`src/rtl/alu_sequencer.sv`:
```
// alu_sequencer
//
// Multi-cycle unsigned multiply / divide unit that sits next to a simple
// pipeline-less core. The control unit raises Start for the current
// instruction; the unit stalls the PC while it iterates one bit per clock
// and then raises Done for exactly one cycle. Done also serves as the
// register-file write enable for Result/ResultHigh.
//
// Ports
//   Clk           single clock, all state changes on the rising edge
//   Reset         synchronous, active-high; aborts any operation
//   Start         operation request level from the control unit
//   Op            0 = unsigned multiply, 1 = unsigned divide
//   A, B          multiplicand/dividend and multiplier/divisor
//   Stall         combinational PC hold
//   Busy          high while iterating or presenting the result
//   Done          one-cycle result-valid pulse
//   Result        product low half / quotient
//   ResultHigh    product high half / remainder
//   FlagOverflow  multiply produced a nonzero high half
//   FlagDivZero   divide with a zero divisor
module alu_sequencer #(
    parameter int l = 16
) (
    input  logic         Clk,
    input  logic         Reset,
    input  logic         Start,
    input  logic         Op,
    input  logic [l-1:0] A,
    input  logic [l-1:0] B,
    output logic         Stall,
    output logic         Busy,
    output logic         Done,
    output logic [l-1:0] Result,
    output logic [l-1:0] ResultHigh,
    output logic         FlagOverflow,
    output logic         FlagDivZero
);

    localparam int CountWidth = $clog2(l) + 1;
    localparam logic [CountWidth-1:0] LastCount = CountWidth'(l - 1);

    typedef enum logic [1:0] {
        IDLE,
        RUN,
        DONE
    } stateT;

    stateT state;
    stateT nextState;

    logic [CountWidth-1:0] count;
    logic                  opIsDiv;
    logic [l-1:0]          opA;
    logic [l-1:0]          opB;

    // Shared working register pair. Multiply: workHi is the running upper
    // partial product and workLo starts as the multiplier, shifting product
    // bits in from the top. Divide: workHi is the partial remainder and
    // workLo starts as the dividend, shifting quotient bits in from the bottom.
    logic [l-1:0] workHi;
    logic [l-1:0] workLo;

    logic [l-1:0] nextHi;
    logic [l-1:0] nextLo;
    logic [l:0]   mulSum;
    logic [l:0]   divShifted;
    logic [l-1:0] divDiff;
    logic         divFits;
    logic         lastStep;

    assign lastStep = (count == LastCount);

    // State register.
    always_ff @(posedge Clk) begin
        if (Reset) begin
            state <= IDLE;
        end else begin
            state <= nextState;
        end
    end

    // Next-state and control outputs. Stall in IDLE follows Start
    // combinationally so the PC is held in the very cycle the request appears;
    // in DONE the PC is released so it advances together with the write.
    always_comb begin
        nextState = state;
        Stall     = 1'b0;
        Busy      = 1'b0;
        Done      = 1'b0;
        unique case (state)
            IDLE: begin
                Stall = Start;
                if (Start) begin
                    nextState = RUN;
                end
            end
            RUN: begin
                Stall = 1'b1;
                Busy  = 1'b1;
                if (lastStep) begin
                    nextState = DONE;
                end
            end
            DONE: begin
                Busy      = 1'b1;
                Done      = 1'b1;
                nextState = IDLE;
            end
            default: begin
                nextState = IDLE;
            end
        endcase
    end

    // One iteration of either algorithm. The restoring divider naturally
    // yields an all-ones quotient and a remainder equal to the dividend when
    // the divisor is zero, since every trial subtraction of zero succeeds.
    // The remainder after a successful subtract is below the divisor, so the
    // low l bits of the subtraction are exact.
    always_comb begin
        mulSum     = {1'b0, workHi} + (workLo[0] ? {1'b0, opA} : '0);
        divShifted = {workHi, workLo[l-1]};
        divFits    = (divShifted >= {1'b0, opB});
        divDiff    = divShifted[l-1:0] - opB;
        nextHi     = '0;
        nextLo     = '0;
        if (opIsDiv) begin
            nextHi = divFits ? divDiff : divShifted[l-1:0];
            nextLo = {workLo[l-2:0], divFits};
        end else begin
            nextHi = mulSum[l:1];
            nextLo = {mulSum[0], workLo[l-1:1]};
        end
    end

    // Operand latch, iteration datapath and result registers. Results are
    // only written on the final iteration so partial values never reach the
    // register file outputs.
    always_ff @(posedge Clk) begin
        if (Reset) begin
            count        <= '0;
            opIsDiv      <= 1'b0;
            opA          <= '0;
            opB          <= '0;
            workHi       <= '0;
            workLo       <= '0;
            Result       <= '0;
            ResultHigh   <= '0;
            FlagOverflow <= 1'b0;
            FlagDivZero  <= 1'b0;
        end else begin
            case (state)
                IDLE: begin
                    if (Start) begin
                        opIsDiv <= Op;
                        opA     <= A;
                        opB     <= B;
                        count   <= '0;
                        workHi  <= '0;
                        workLo  <= Op ? A : B;
                    end
                end
                RUN: begin
                    workHi <= nextHi;
                    workLo <= nextLo;
                    count  <= count + CountWidth'(1);
                    if (lastStep) begin
                        Result       <= nextLo;
                        ResultHigh   <= nextHi;
                        FlagOverflow <= !opIsDiv && (nextHi != '0);
                        FlagDivZero  <= opIsDiv && (opB == '0);
                    end
                end
                default: begin
                end
            endcase
        end
    end

endmodule

```
`config.mk`:
```
export PLATFORM = asap7
export DESIGN_NAME = alu_sequencer
export DESIGN_NICKNAME = d
export VERILOG_FILES = /design/src/rtl/alu_sequencer.sv
export SDC_FILE = /design/constraint.sdc
export NUM_CORES = 1
export LEC_CHECK = 0
export BUFFER_PORTS_ARGS = -buffer_cell BUFx2_ASAP7_75t_R
export CAP_MARGIN = 20
export CORE_UTILIZATION = 50
export CORNER = BC
export CTS_CLUSTER_SIZE = 24
export DETAILED_ROUTE_END_ITERATION = 10
export GPL_TIMING_DRIVEN = 1
export PLACE_DENSITY_LB_ADDON = 0.25
export SLEW_MARGIN = 20
export SYNTH_ARGS = -nofsm -noshare
export SYNTH_HDL_FRONTEND = slang
export SYNTH_SLANG_ARGS = --single-unit
export TNS_END_PERCENT = 100
```
`constraint.sdc`:
```
# times in ps, capacitances in fF
create_clock -name Clk -period 440 [get_ports Clk]
set_input_delay 22 -clock Clk [delete_from_list [all_inputs] [get_ports Clk]]
set_output_delay 22 -clock Clk [all_outputs]
set_load 2 [all_outputs]
```
==> implementation parameters, run 1 <==
Parameter                              Value

Global routing
  Fraction of M2 tracks used by global routing    between 20% and 30%
  Overflow left after global routing    0
  Global-route wire length before repair    approximately 4100 um
  Most heavily used metal layer in global routing    M2
  Maximum number of pins on one net before global-route repair    53
  Vias in the first global route    between 7000 and 8000
  M4 demand-to-capacity share in global routing    2.21%
  Total routing usage reported by global routing    10.5%
  Global Route M3 Usage    20.7%

Placed design
  Weighted congestion at the end of routability-driven global placement    approximately 0.61
  PortBufs    72
  Total placed instance area    between 100 and 150 sq um
  Final HPWL from detailed placement    1930 um
  Number of cells after detailed placement    ~1100
  Setup WS pre-CTS    about 56 ps

Cells and area
  Most frequent cells in the layout    117 x BUFx2_ASAP7_75t_R, 106 x DFFHQNx1_ASAP7_75t_R, 91 x INVx1_ASAP7_75t_R
  Antenna cells    0
  Core occupancy in the finished layout    a little under three fifths
  Cell area after layout    127 sq um
  Filler cell count    roughly 1200
  Number of nets in the layout    ~1100
  Area added between synthesis and finish    8.44%
  Most common cell after layout, fill and taps aside    BUFx2_ASAP7_75t_R
  Number of standard cells in the final layout excluding fillers    1133
  Proportion of layout cells with a drive suffix above 1    between 40% and 50%

Timing
  Post-Route Setup TNS    0 ps
  Share of the clock period used by the worst path after layout    a little under 90%
  Hold Violations, Final    0
  Clk_skew    around 6.5 ps
  Final critical path time including I/O delays and setup    roughly 380 ps
  Peak clock frequency supported by timing    roughly 2600 MHz
  Unrepaired setup endpoints after global routing    false
  Worst Tran Pin Value    ~170 ps
  Setup-violating endpoint count in the final report    0
  Max-slew headroom at the worst pin    a little under half
  Setup ws final    56.8 ps
  Worst hold slack    between 1 and 1.5 ps
  Number of max-slew violations in the final report    0

Drt
  Via count normalized by instance count    between 7 and 8
  Number of nets still failing antenna checks after routing    0
  Routed vias    about 8900
  Detail Route M3 WL    1270 um
  Initial drt markers    between 200 and 300
  M4 routed WL    264 um
  Wire length the detailed router placed on M2    around 1100 um
  WL final    around 2700 um
  Final routed wire length divided by cell count    ~2.3 um
  Remaining routing DRC violations    0
  Number of search-and-repair iterations in the first detailed-routing pass    4

Synth
  Largest area contributor in the netlist    DFFHQNx1_ASAP7_75t_R
  Top cell type's share of synthesized area    around a quarter
  Predominant post-synthesis flop cell    DFFHQNx1_ASAP7_75t_R
  Fraction of synthesis flops using an asynchronous set or reset pin    0%
  Net Count, Synth    between 900 and 1000
  Average size of a mapped cell    roughly 0.12 sq um
  #FFs+latches synth    approximately 110
  Number of different library cells in the post-synthesis netlist    45
  Gate count of the mapped netlist    ~950
  Synth area leaders    DFFHQNx1_ASAP7_75t_R 26%, XNOR2x2_ASAP7_75t_R 7.1%, NAND2x1_ASAP7_75t_R 5.9%
  Warnings from Yosys    1
  Mapped Area    between 100 and 150 sq um
  Proportion of synthesized chip area in sequential cells    around a quarter

Worst setup path
  Crit path buffers/inverters    1
  Largest delay contributor family on the critical path    simple AND/OR/NAND/NOR gates
  Type of the worst setup path    flop to flop
  CP max FO    7
  Worst setup SP type    flop
  Slowest library cell on the worst path    DFFHQNx1_ASAP7_75t_R
  Worst path max stage delay    between 60 and 70 ps
  List of cells traversed by the critical path    OR3x1, INVx1, FAx1, AO22x1, OR3x1, AO32x1, NAND2x1, OA21x2, XNOR2x2, AND2x2, AO21x1, AND5x1, AND5x1, OAI21x1
  Kind of end point of the critical path    flop
  Data arrival at the endpoint of the critical path    435 ps
  Req. time, crit path    between 400 and 500 ps

Clocking
  CTS max path bufs    2
  Clock latency of the later-clocked register in the worst-skew pair    between 50 and 60 ps
  Post-CTS setup repair buffer count    0
  Clk sink count    between 100 and 150
  Count of instances resized after the clock tree is built    0
  CTS clock-pin slew for the worst setup and hold paths    between 20 and 30 ps
  Library cell used as clock root buffer    BUFx4_ASAP7_75t_R
  CTS Buf Count    9
  CTS tree    built
  H-tree depth    3

Floorplan
  Initial Utilization    between 50% and 60%
  Die Width    roughly 17 um
  Area inside the core boundary    approximately 230 sq um
  Count of boundary I/O pins    73
  Area of the die    around 300 sq um
  Die height    about 17 um
  Number of rows in the core area    56

Power
  Final total power    996 uW
  Cell leakage power    approximately 84 nW
  Maximum resistive drop on vdd    3.51 mV
  Power per unit of standard cell area    about 7800 mW/mm^2

Run status
  Run status    finished, final reports clean

Min path
  Path category of the worst min-delay check    primary input to flop

Flow run
  MaxCap Viol Count    0
## tightest hold or removal path: cells and delay by family
family | cells | cell delay [ps]
AO/OA/AOI/OAI | 1 | 21
buffers and inverters | 2 | 24
## metal layers
| metal | share of wire (%) | vias to the layer above |
|---|---|---|
| M1 | - | 3440 |
| M2 | 40 | 4880 |
| M3 | 48 | 556 |
| M4 | 9.9 | 59 |
| M5 | 2.3 | 0 |
| M6 | 0 | 0 |
| M7 | 0 | - |
## power breakdown
group | switching, mW | leakage (nW) | internal [mW]
logic | 0.146 | 64.6 | 0.153
registers | 0.0330 | 17.3 | 0.382
clock network | 0.146 | 2.26 | 0.136
total | 0.324 | 84.1 | 0.671
## cell families after synthesis
logic type | after synthesis | synth area share [%]
and+or+nand+nor | 303 | 23.4
DFF | 106 | 26.4
AOI/OAI and AO/OA | 284 | 30.3
buffers and inverters | 184 | 9.78
adders and majority gates | 18 | 2.14
xor gates and xnor gates | 58 | 7.95
## final timing paths
check	start	to	slack [ps]	cells after the start
worst max-delay path	workHi[0]	FlagOverflow	57	14
worst min-delay path	B[9]	opB[9]	1	3
worst max register to register	workHi[0]	FlagOverflow	57	14
worst min register to register	ResultHigh[2]	ResultHigh[2]	36	1
## flip-flops by register name, indices dropped and copies added (netlist names), 2 cells and up
| name | cells |
|---|---|
| opA | 16 |
| opB | 16 |
| count | 5 |
| state | 2 |
| ResultHigh | 16 |
| workLo | 16 |
| Result | 16 |
| workHi | 16 |
## timing repair
item,CTS,global route
endpoints found under the hold margin,32,9
setup endpoints to repair,0,0
hold buffers,36,9
## synthesized netlist by cell type (16+ instances only)
master / instances
NOR2x1_ASAP7_75t_R: 44
BUFx2_ASAP7_75t_R: 70
OA211x2_ASAP7_75t_R: 54
XNOR2x2_ASAP7_75t_R: 52
INVx1_ASAP7_75t_R: 91
OR2x2_ASAP7_75t_R: 25
AND2x2_ASAP7_75t_R: 66
AOI21x1_ASAP7_75t_R: 18
AO21x1_ASAP7_75t_R: 51
AOI211x1_ASAP7_75t_R: 19
OA222x2_ASAP7_75t_R: 16
OA21x2_ASAP7_75t_R: 46
OAI22x1_ASAP7_75t_R: 27
AND3x1_ASAP7_75t_R: 18
MAJx2_ASAP7_75t_R: 16
OR3x1_ASAP7_75t_R: 31
NAND2x1_ASAP7_75t_R: 79
DFFHQNx1_ASAP7_75t_R: 106
## cell type report
class	count	area, sq um	share of cell area (%)
Sequential cell	106	30.9	24.3
Timing Repair Buffer	138	10.4	8.16
Clock inverter	4	1.15	0.907
Multi-Input combinational cell	663	74.7	58.9
Clock buffer	12	2.03	1.60
Inverter	98	4.51	3.55
Tap cell	112	3.27	2.57
(Power assumes the default switching activity.)
==> inputs of run 2 (changes only) <==
BUFFER_PORTS_ARGS = -buffer_cell BUFx4_ASAP7_75t_R   (was -buffer_cell BUFx2_ASAP7_75t_R)
PLACE_DENSITY = 0.67   (was default)
PLACE_DENSITY_LB_ADDON = default   (was 0.25)
SKIP_CTS_REPAIR_TIMING = 1   (was default)
==> implementation parameters, run 2 (synthesis results as in run 1) <==
Parameter                              Value

Run status
  Run status    finished, final reports clean

Clocking
  Clk sink count    106
  Library cell used as clock root buffer    BUFx4_ASAP7_75t_R
  CTS Buf Count    9
  Clock latency of the later-clocked register in the worst-skew pair    55 ps
  CTS clock-pin slew for the worst setup and hold paths    approximately 26 ps
  H-tree depth    3
  CTS tree    built
  CTS max path bufs    2

Cells and area
  Most frequent cells in the layout    106 x DFFHQNx1_ASAP7_75t_R, 91 x INVx1_ASAP7_75t_R, 81 x BUFx4_ASAP7_75t_R
  Number of nets in the layout    ~1000
  Core occupancy in the finished layout    a little under three fifths
  Antenna cells    0
  Filler cell count    1198
  Number of standard cells in the final layout excluding fillers    1118
  Area added between synthesis and finish    8.85%
  Most common cell after layout, fill and taps aside    DFFHQNx1_ASAP7_75t_R
  Proportion of layout cells with a drive suffix above 1    44.4%

Drt
  Wire length the detailed router placed on M2    1070 um
  Number of nets still failing antenna checks after routing    0
  Number of search-and-repair iterations in the first detailed-routing pass    4
  Final routed wire length divided by cell count    between 2 and 2.5 um
  Initial drt markers    roughly 340
  Via count normalized by instance count    around 8
  Detail Route M3 WL    between 1000 and 1500 um
  Routed vias    between 8000 and 9000
  M4 routed WL    between 200 and 250 um
  Remaining routing DRC violations    0
  WL final    2650 um

Power
  Maximum resistive drop on vdd    between 4 and 5 mV
  Power per unit of standard cell area    around 7600 mW/mm^2
  Cell leakage power    85.9 nW

Floorplan
  Area inside the core boundary    around 230 sq um
  Count of boundary I/O pins    73
  Die Width    17.3 um
  Area of the die    about 300 sq um
  Number of rows in the core area    56
  Die height    17.3 um
  Initial Utilization    50.8%

Timing
  Worst Tran Pin Value    between 150 and 200 ps
  Number of max-slew violations in the final report    0
  Final critical path time including I/O delays and setup    382 ps
  Unrepaired setup endpoints after global routing    false
  Share of the clock period used by the worst path after layout    ~87%
  Clk_skew    ~6 ps
  Post-Route Setup TNS    0 ps
  Peak clock frequency supported by timing    approximately 2600 MHz
  Setup-violating endpoint count in the final report    0
  Worst hold slack    between 5 and 6 ps
  Hold Violations, Final    0
  Max-slew headroom at the worst pin    about half

Placed design
  PortBufs    ~70
  Weighted congestion at the end of routability-driven global placement    0.638
  Number of cells after detailed placement    roughly 1100
  Final HPWL from detailed placement    1940 um

Worst setup path
  Slowest library cell on the worst path    DFFHQNx1_ASAP7_75t_R
  Data arrival at the endpoint of the critical path    ~430 ps
  Type of the worst setup path    flop to flop
  Crit path buffers/inverters    1
  Req. time, crit path    about 490 ps
  Worst path max stage delay    just over 60 ps
  List of cells traversed by the critical path    OR3x1, INVx1, FAx1, AO22x1, OR3x1, AO32x1, NAND2x1, OA21x2, XNOR2x2, AND2x2, AO21x1, AND5x1, AND5x1, OAI21x1
  Largest delay contributor family on the critical path    simple AND/OR/NAND/NOR gates
  Worst setup SP type    flop
  Kind of end point of the critical path    flop
  CP max FO    7

Global routing
  Total routing usage reported by global routing    10.6%
  Maximum number of pins on one net before global-route repair    75
  Overflow left after global routing    0
  Global-route wire length before repair    roughly 4100 um
  Vias in the first global route    about 7700

Flow run
  MaxCap Viol Count    0

Min path
  Path category of the worst min-delay check    primary input to flop
## run 2: metrics by stage
stage / cell area (sq um) / power, mW / setup WS (ps)
2_1_floorplan: 117 / 0.688 / 18.8
3_3_place_gp: 123 / 0.721 / 60.0
3_5_place_dp: 123 / 0.721 / 58.0
4_1_cts: 125 / 0.960 / 60.6
5_1_grt: 127 / 0.992 / 49.3
6_report: 127 / 0.968 / 57.6
## run 2: area by class of cell
class	count	area, sq um	area share, %
multi-input combinational	663	74.7	58.6
sequential	106	30.9	24.3
timing repair buffer	123	11.5	8.99
inverter	98	4.51	3.54
tap	112	3.27	2.56
clock buffer	11	1.59	1.25
clock inverter	5	0.977	0.767
## run 2: report_power, final
part	leakage (nW)	internal, mW	switching, mW
registers	17.3	0.382	0.0323
clock network	1.87	0.107	0.145
logic	66.7	0.156	0.145
## run 2: layer usage
layer	global-route usage [%]	up-vias	share of wire, %
M1	-	3410	-
M2	26.0	4913	40
M3	21.1	490	49
M4	2.24	56	8.6
M5	1.79	0	1.8
M6	0	0	0
M7	0	-	0
## run 2: final timing paths
kind / cells after the start / start / slack [ps] / to
hold reg to reg: 1 / ResultHigh[7] / 36 / ResultHigh[7]
setup / recovery: 14 / workHi[0] / 58 / FlagOverflow
setup reg to reg: 14 / workHi[0] / 58 / FlagOverflow
hold / removal: 3 / A[6] / 5 / opA[6]
## run 2: worst reg2reg max path, stage delays in order (launching register included)
cell and delay (ps):
DFFHQNx1_ASAP7_75t_R 60, OR3x1_ASAP7_75t_R 29, INVx1_ASAP7_75t_R 14, FAx1_ASAP7_75t_R 27, AO22x1_ASAP7_75t_R 27, OR3x1_ASAP7_75t_R 26
AO32x1_ASAP7_75t_R 35, NAND2x1_ASAP7_75t_R 19, OA21x2_ASAP7_75t_R 19, XNOR2x2_ASAP7_75t_R 20, AND2x2_ASAP7_75t_R 14, AO21x1_ASAP7_75t_R 20
AND5x1_ASAP7_75t_R 32, AND5x1_ASAP7_75t_R 32, OAI21x1_ASAP7_75t_R 7
==> inputs of run 3 (changes only) <==
CTS_BUF_LIST = BUFx4_ASAP7_75t_R BUFx8_ASAP7_75t_R   (was default)
PLACE_DENSITY = 0.7   (was 0.67)
==> implementation parameters, run 3 (synthesis results as in run 1) <==
Parameter                              Value

Floorplan
  Initial Utilization    ~50%
  Die height    17.3 um
  Count of boundary I/O pins    73
  Number of rows in the core area    56
  Area of the die    approximately 300 sq um
  Area inside the core boundary    230 sq um
  Die Width    around 17 um

Timing
  Share of the clock period used by the worst path after layout    87.3%
  Clk_skew    between 5 and 6 ps
  Setup-violating endpoint count in the final report    0
  Unrepaired setup endpoints after global routing    false
  Hold Violations, Final    0
  Number of max-slew violations in the final report    0
  Max-slew headroom at the worst pin    between 40% and 50%
  Worst Tran Pin Value    between 150 and 200 ps
  Peak clock frequency supported by timing    around 2600 MHz
  Post-Route Setup TNS    0 ps
  Final critical path time including I/O delays and setup    ~380 ps

Cells and area
  Area added between synthesis and finish    8.41%
  Number of nets in the layout    ~1000
  Antenna cells    0
  Proportion of layout cells with a drive suffix above 1    roughly 44%
  Core occupancy in the finished layout    between 50% and 60%
  Most common cell after layout, fill and taps aside    DFFHQNx1_ASAP7_75t_R
  Most frequent cells in the layout    106 x DFFHQNx1_ASAP7_75t_R, 91 x INVx1_ASAP7_75t_R, 81 x BUFx4_ASAP7_75t_R

Placed design
  Weighted congestion at the end of routability-driven global placement    around 0.64
  Final HPWL from detailed placement    roughly 1900 um
  PortBufs    between 70 and 80

Global routing
  Global-route wire length before repair    4020 um
  Vias in the first global route    between 7000 and 8000
  Total routing usage reported by global routing    10.4%
  Overflow left after global routing    0
  Maximum number of pins on one net before global-route repair    58

Power
  Cell leakage power    between 80 and 90 nW
  Maximum resistive drop on vdd    between 3 and 4 mV
  Power per unit of standard cell area    7370 mW/mm^2

Min path
  Path category of the worst min-delay check    primary input to flop
  Number of cells on the worst hold path    3

Worst setup path
  Worst path max stage delay    approximately 60 ps
  Slowest library cell on the worst path    DFFHQNx1_ASAP7_75t_R
  Req. time, crit path    roughly 500 ps
  Reg2Reg Depth    14
  List of cells traversed by the critical path    OR3x1, INVx1, FAx1, AO22x1, OR3x1, AO32x1, NAND2x1, OA21x2, XNOR2x2, AND2x2, AO21x1, AND5x1, AND5x1, OAI21x1
  CP max FO    7
  Register-to-register setup slack    roughly 56 ps
  Kind of end point of the critical path    flop
  Worst setup SP type    flop
  Type of the worst setup path    flop to flop
  Data arrival at the endpoint of the critical path    about 440 ps

Drt
  WL final    2650 um
  Number of nets still failing antenna checks after routing    0
  Initial drt markers    roughly 240
  Via count normalized by instance count    ~8.0
  Remaining routing DRC violations    0
  Number of search-and-repair iterations in the first detailed-routing pass    4
  Final routed wire length divided by cell count    between 2 and 2.5 um
  Routed vias    8884

Clocking
  H-tree depth    3
  CTS max path bufs    2
  Clock latency of the later-clocked register in the worst-skew pair    around 54 ps
  Clk sink count    about 110
  CTS Buf Count    9
  Library cell used as clock root buffer    BUFx4_ASAP7_75t_R
  CTS clock-pin slew for the worst setup and hold paths    26 ps
  CTS tree    built

Run status
  Run status    finished, final reports clean

Flow run
  MaxCap Viol Count    0
## run 3: per-layer routing
layer,vias up,global-route usage [%],routed length (um)
M1,3406,-,-
M2,4916,25.4,1050
M3,512,20.4,1280
M4,50,2.98,274
M5,0,1.75,43
M6,0,0,0
M7,-,0,0
## run 3: layout make-up
| class | instances | area [sq um] |
|---|---|---|
| Timing Repair Buffer | 121 | 11.3 |
| Fill cell | 1212 | 103 |
| Clock buffer | 9 | 0.919 |
| Multi-Input combinational cell | 663 | 74.7 |
| Sequential cell | 106 | 30.9 |
| Inverter | 98 | 4.51 |
| Tap cell | 112 | 3.27 |
| Clock inverter | 7 | 1.24 |
## run 3: worst paths after layout
check           startpoint       endpoint
min reg2reg  ResultHigh[3]  ResultHigh[3]
max reg2reg      workHi[0]   FlagOverflow
min                  B[10]        opB[10]
max              workHi[0]   FlagOverflow
## run 3: critical path, delay by kind of cell (launching register included)
family | cells | cell delay (ps)
and+or+nand+nor | 6 | 150
AOI/OAI and AO/OA | 5 | 108
DFF | 1 | 60
adders and majority gates | 1 | 27
xor gates and xnor gates | 1 | 20
buffers and inverters | 1 | 14
## run 3: through the flow
stage	cell area, sq um	hold WS [ps]	total power [mW]	setup slack (ps)	instances
2_1_floorplan	117	33.1	0.688	18.8	953
3_3_place_gp	122	35.3	0.721	60.4	1068
3_5_place_dp	122	35.4	0.722	57.9	1068
4_1_cts	125	-8.22	0.926	60.0	1084
5_1_grt	127	2.19	0.957	45.4	1116
6_report	127	5.23	0.935	55.7	1116
## run 3: power breakdown
part | leakage (nW) | total, mW | switching (mW) | internal, mW
Sequential | 17.3 | 0.415 | 0.0331 | 0.382
Clock | 1.41 | 0.217 | 0.150 | 0.0671
Combinational | 66.5 | 0.302 | 0.146 | 0.156
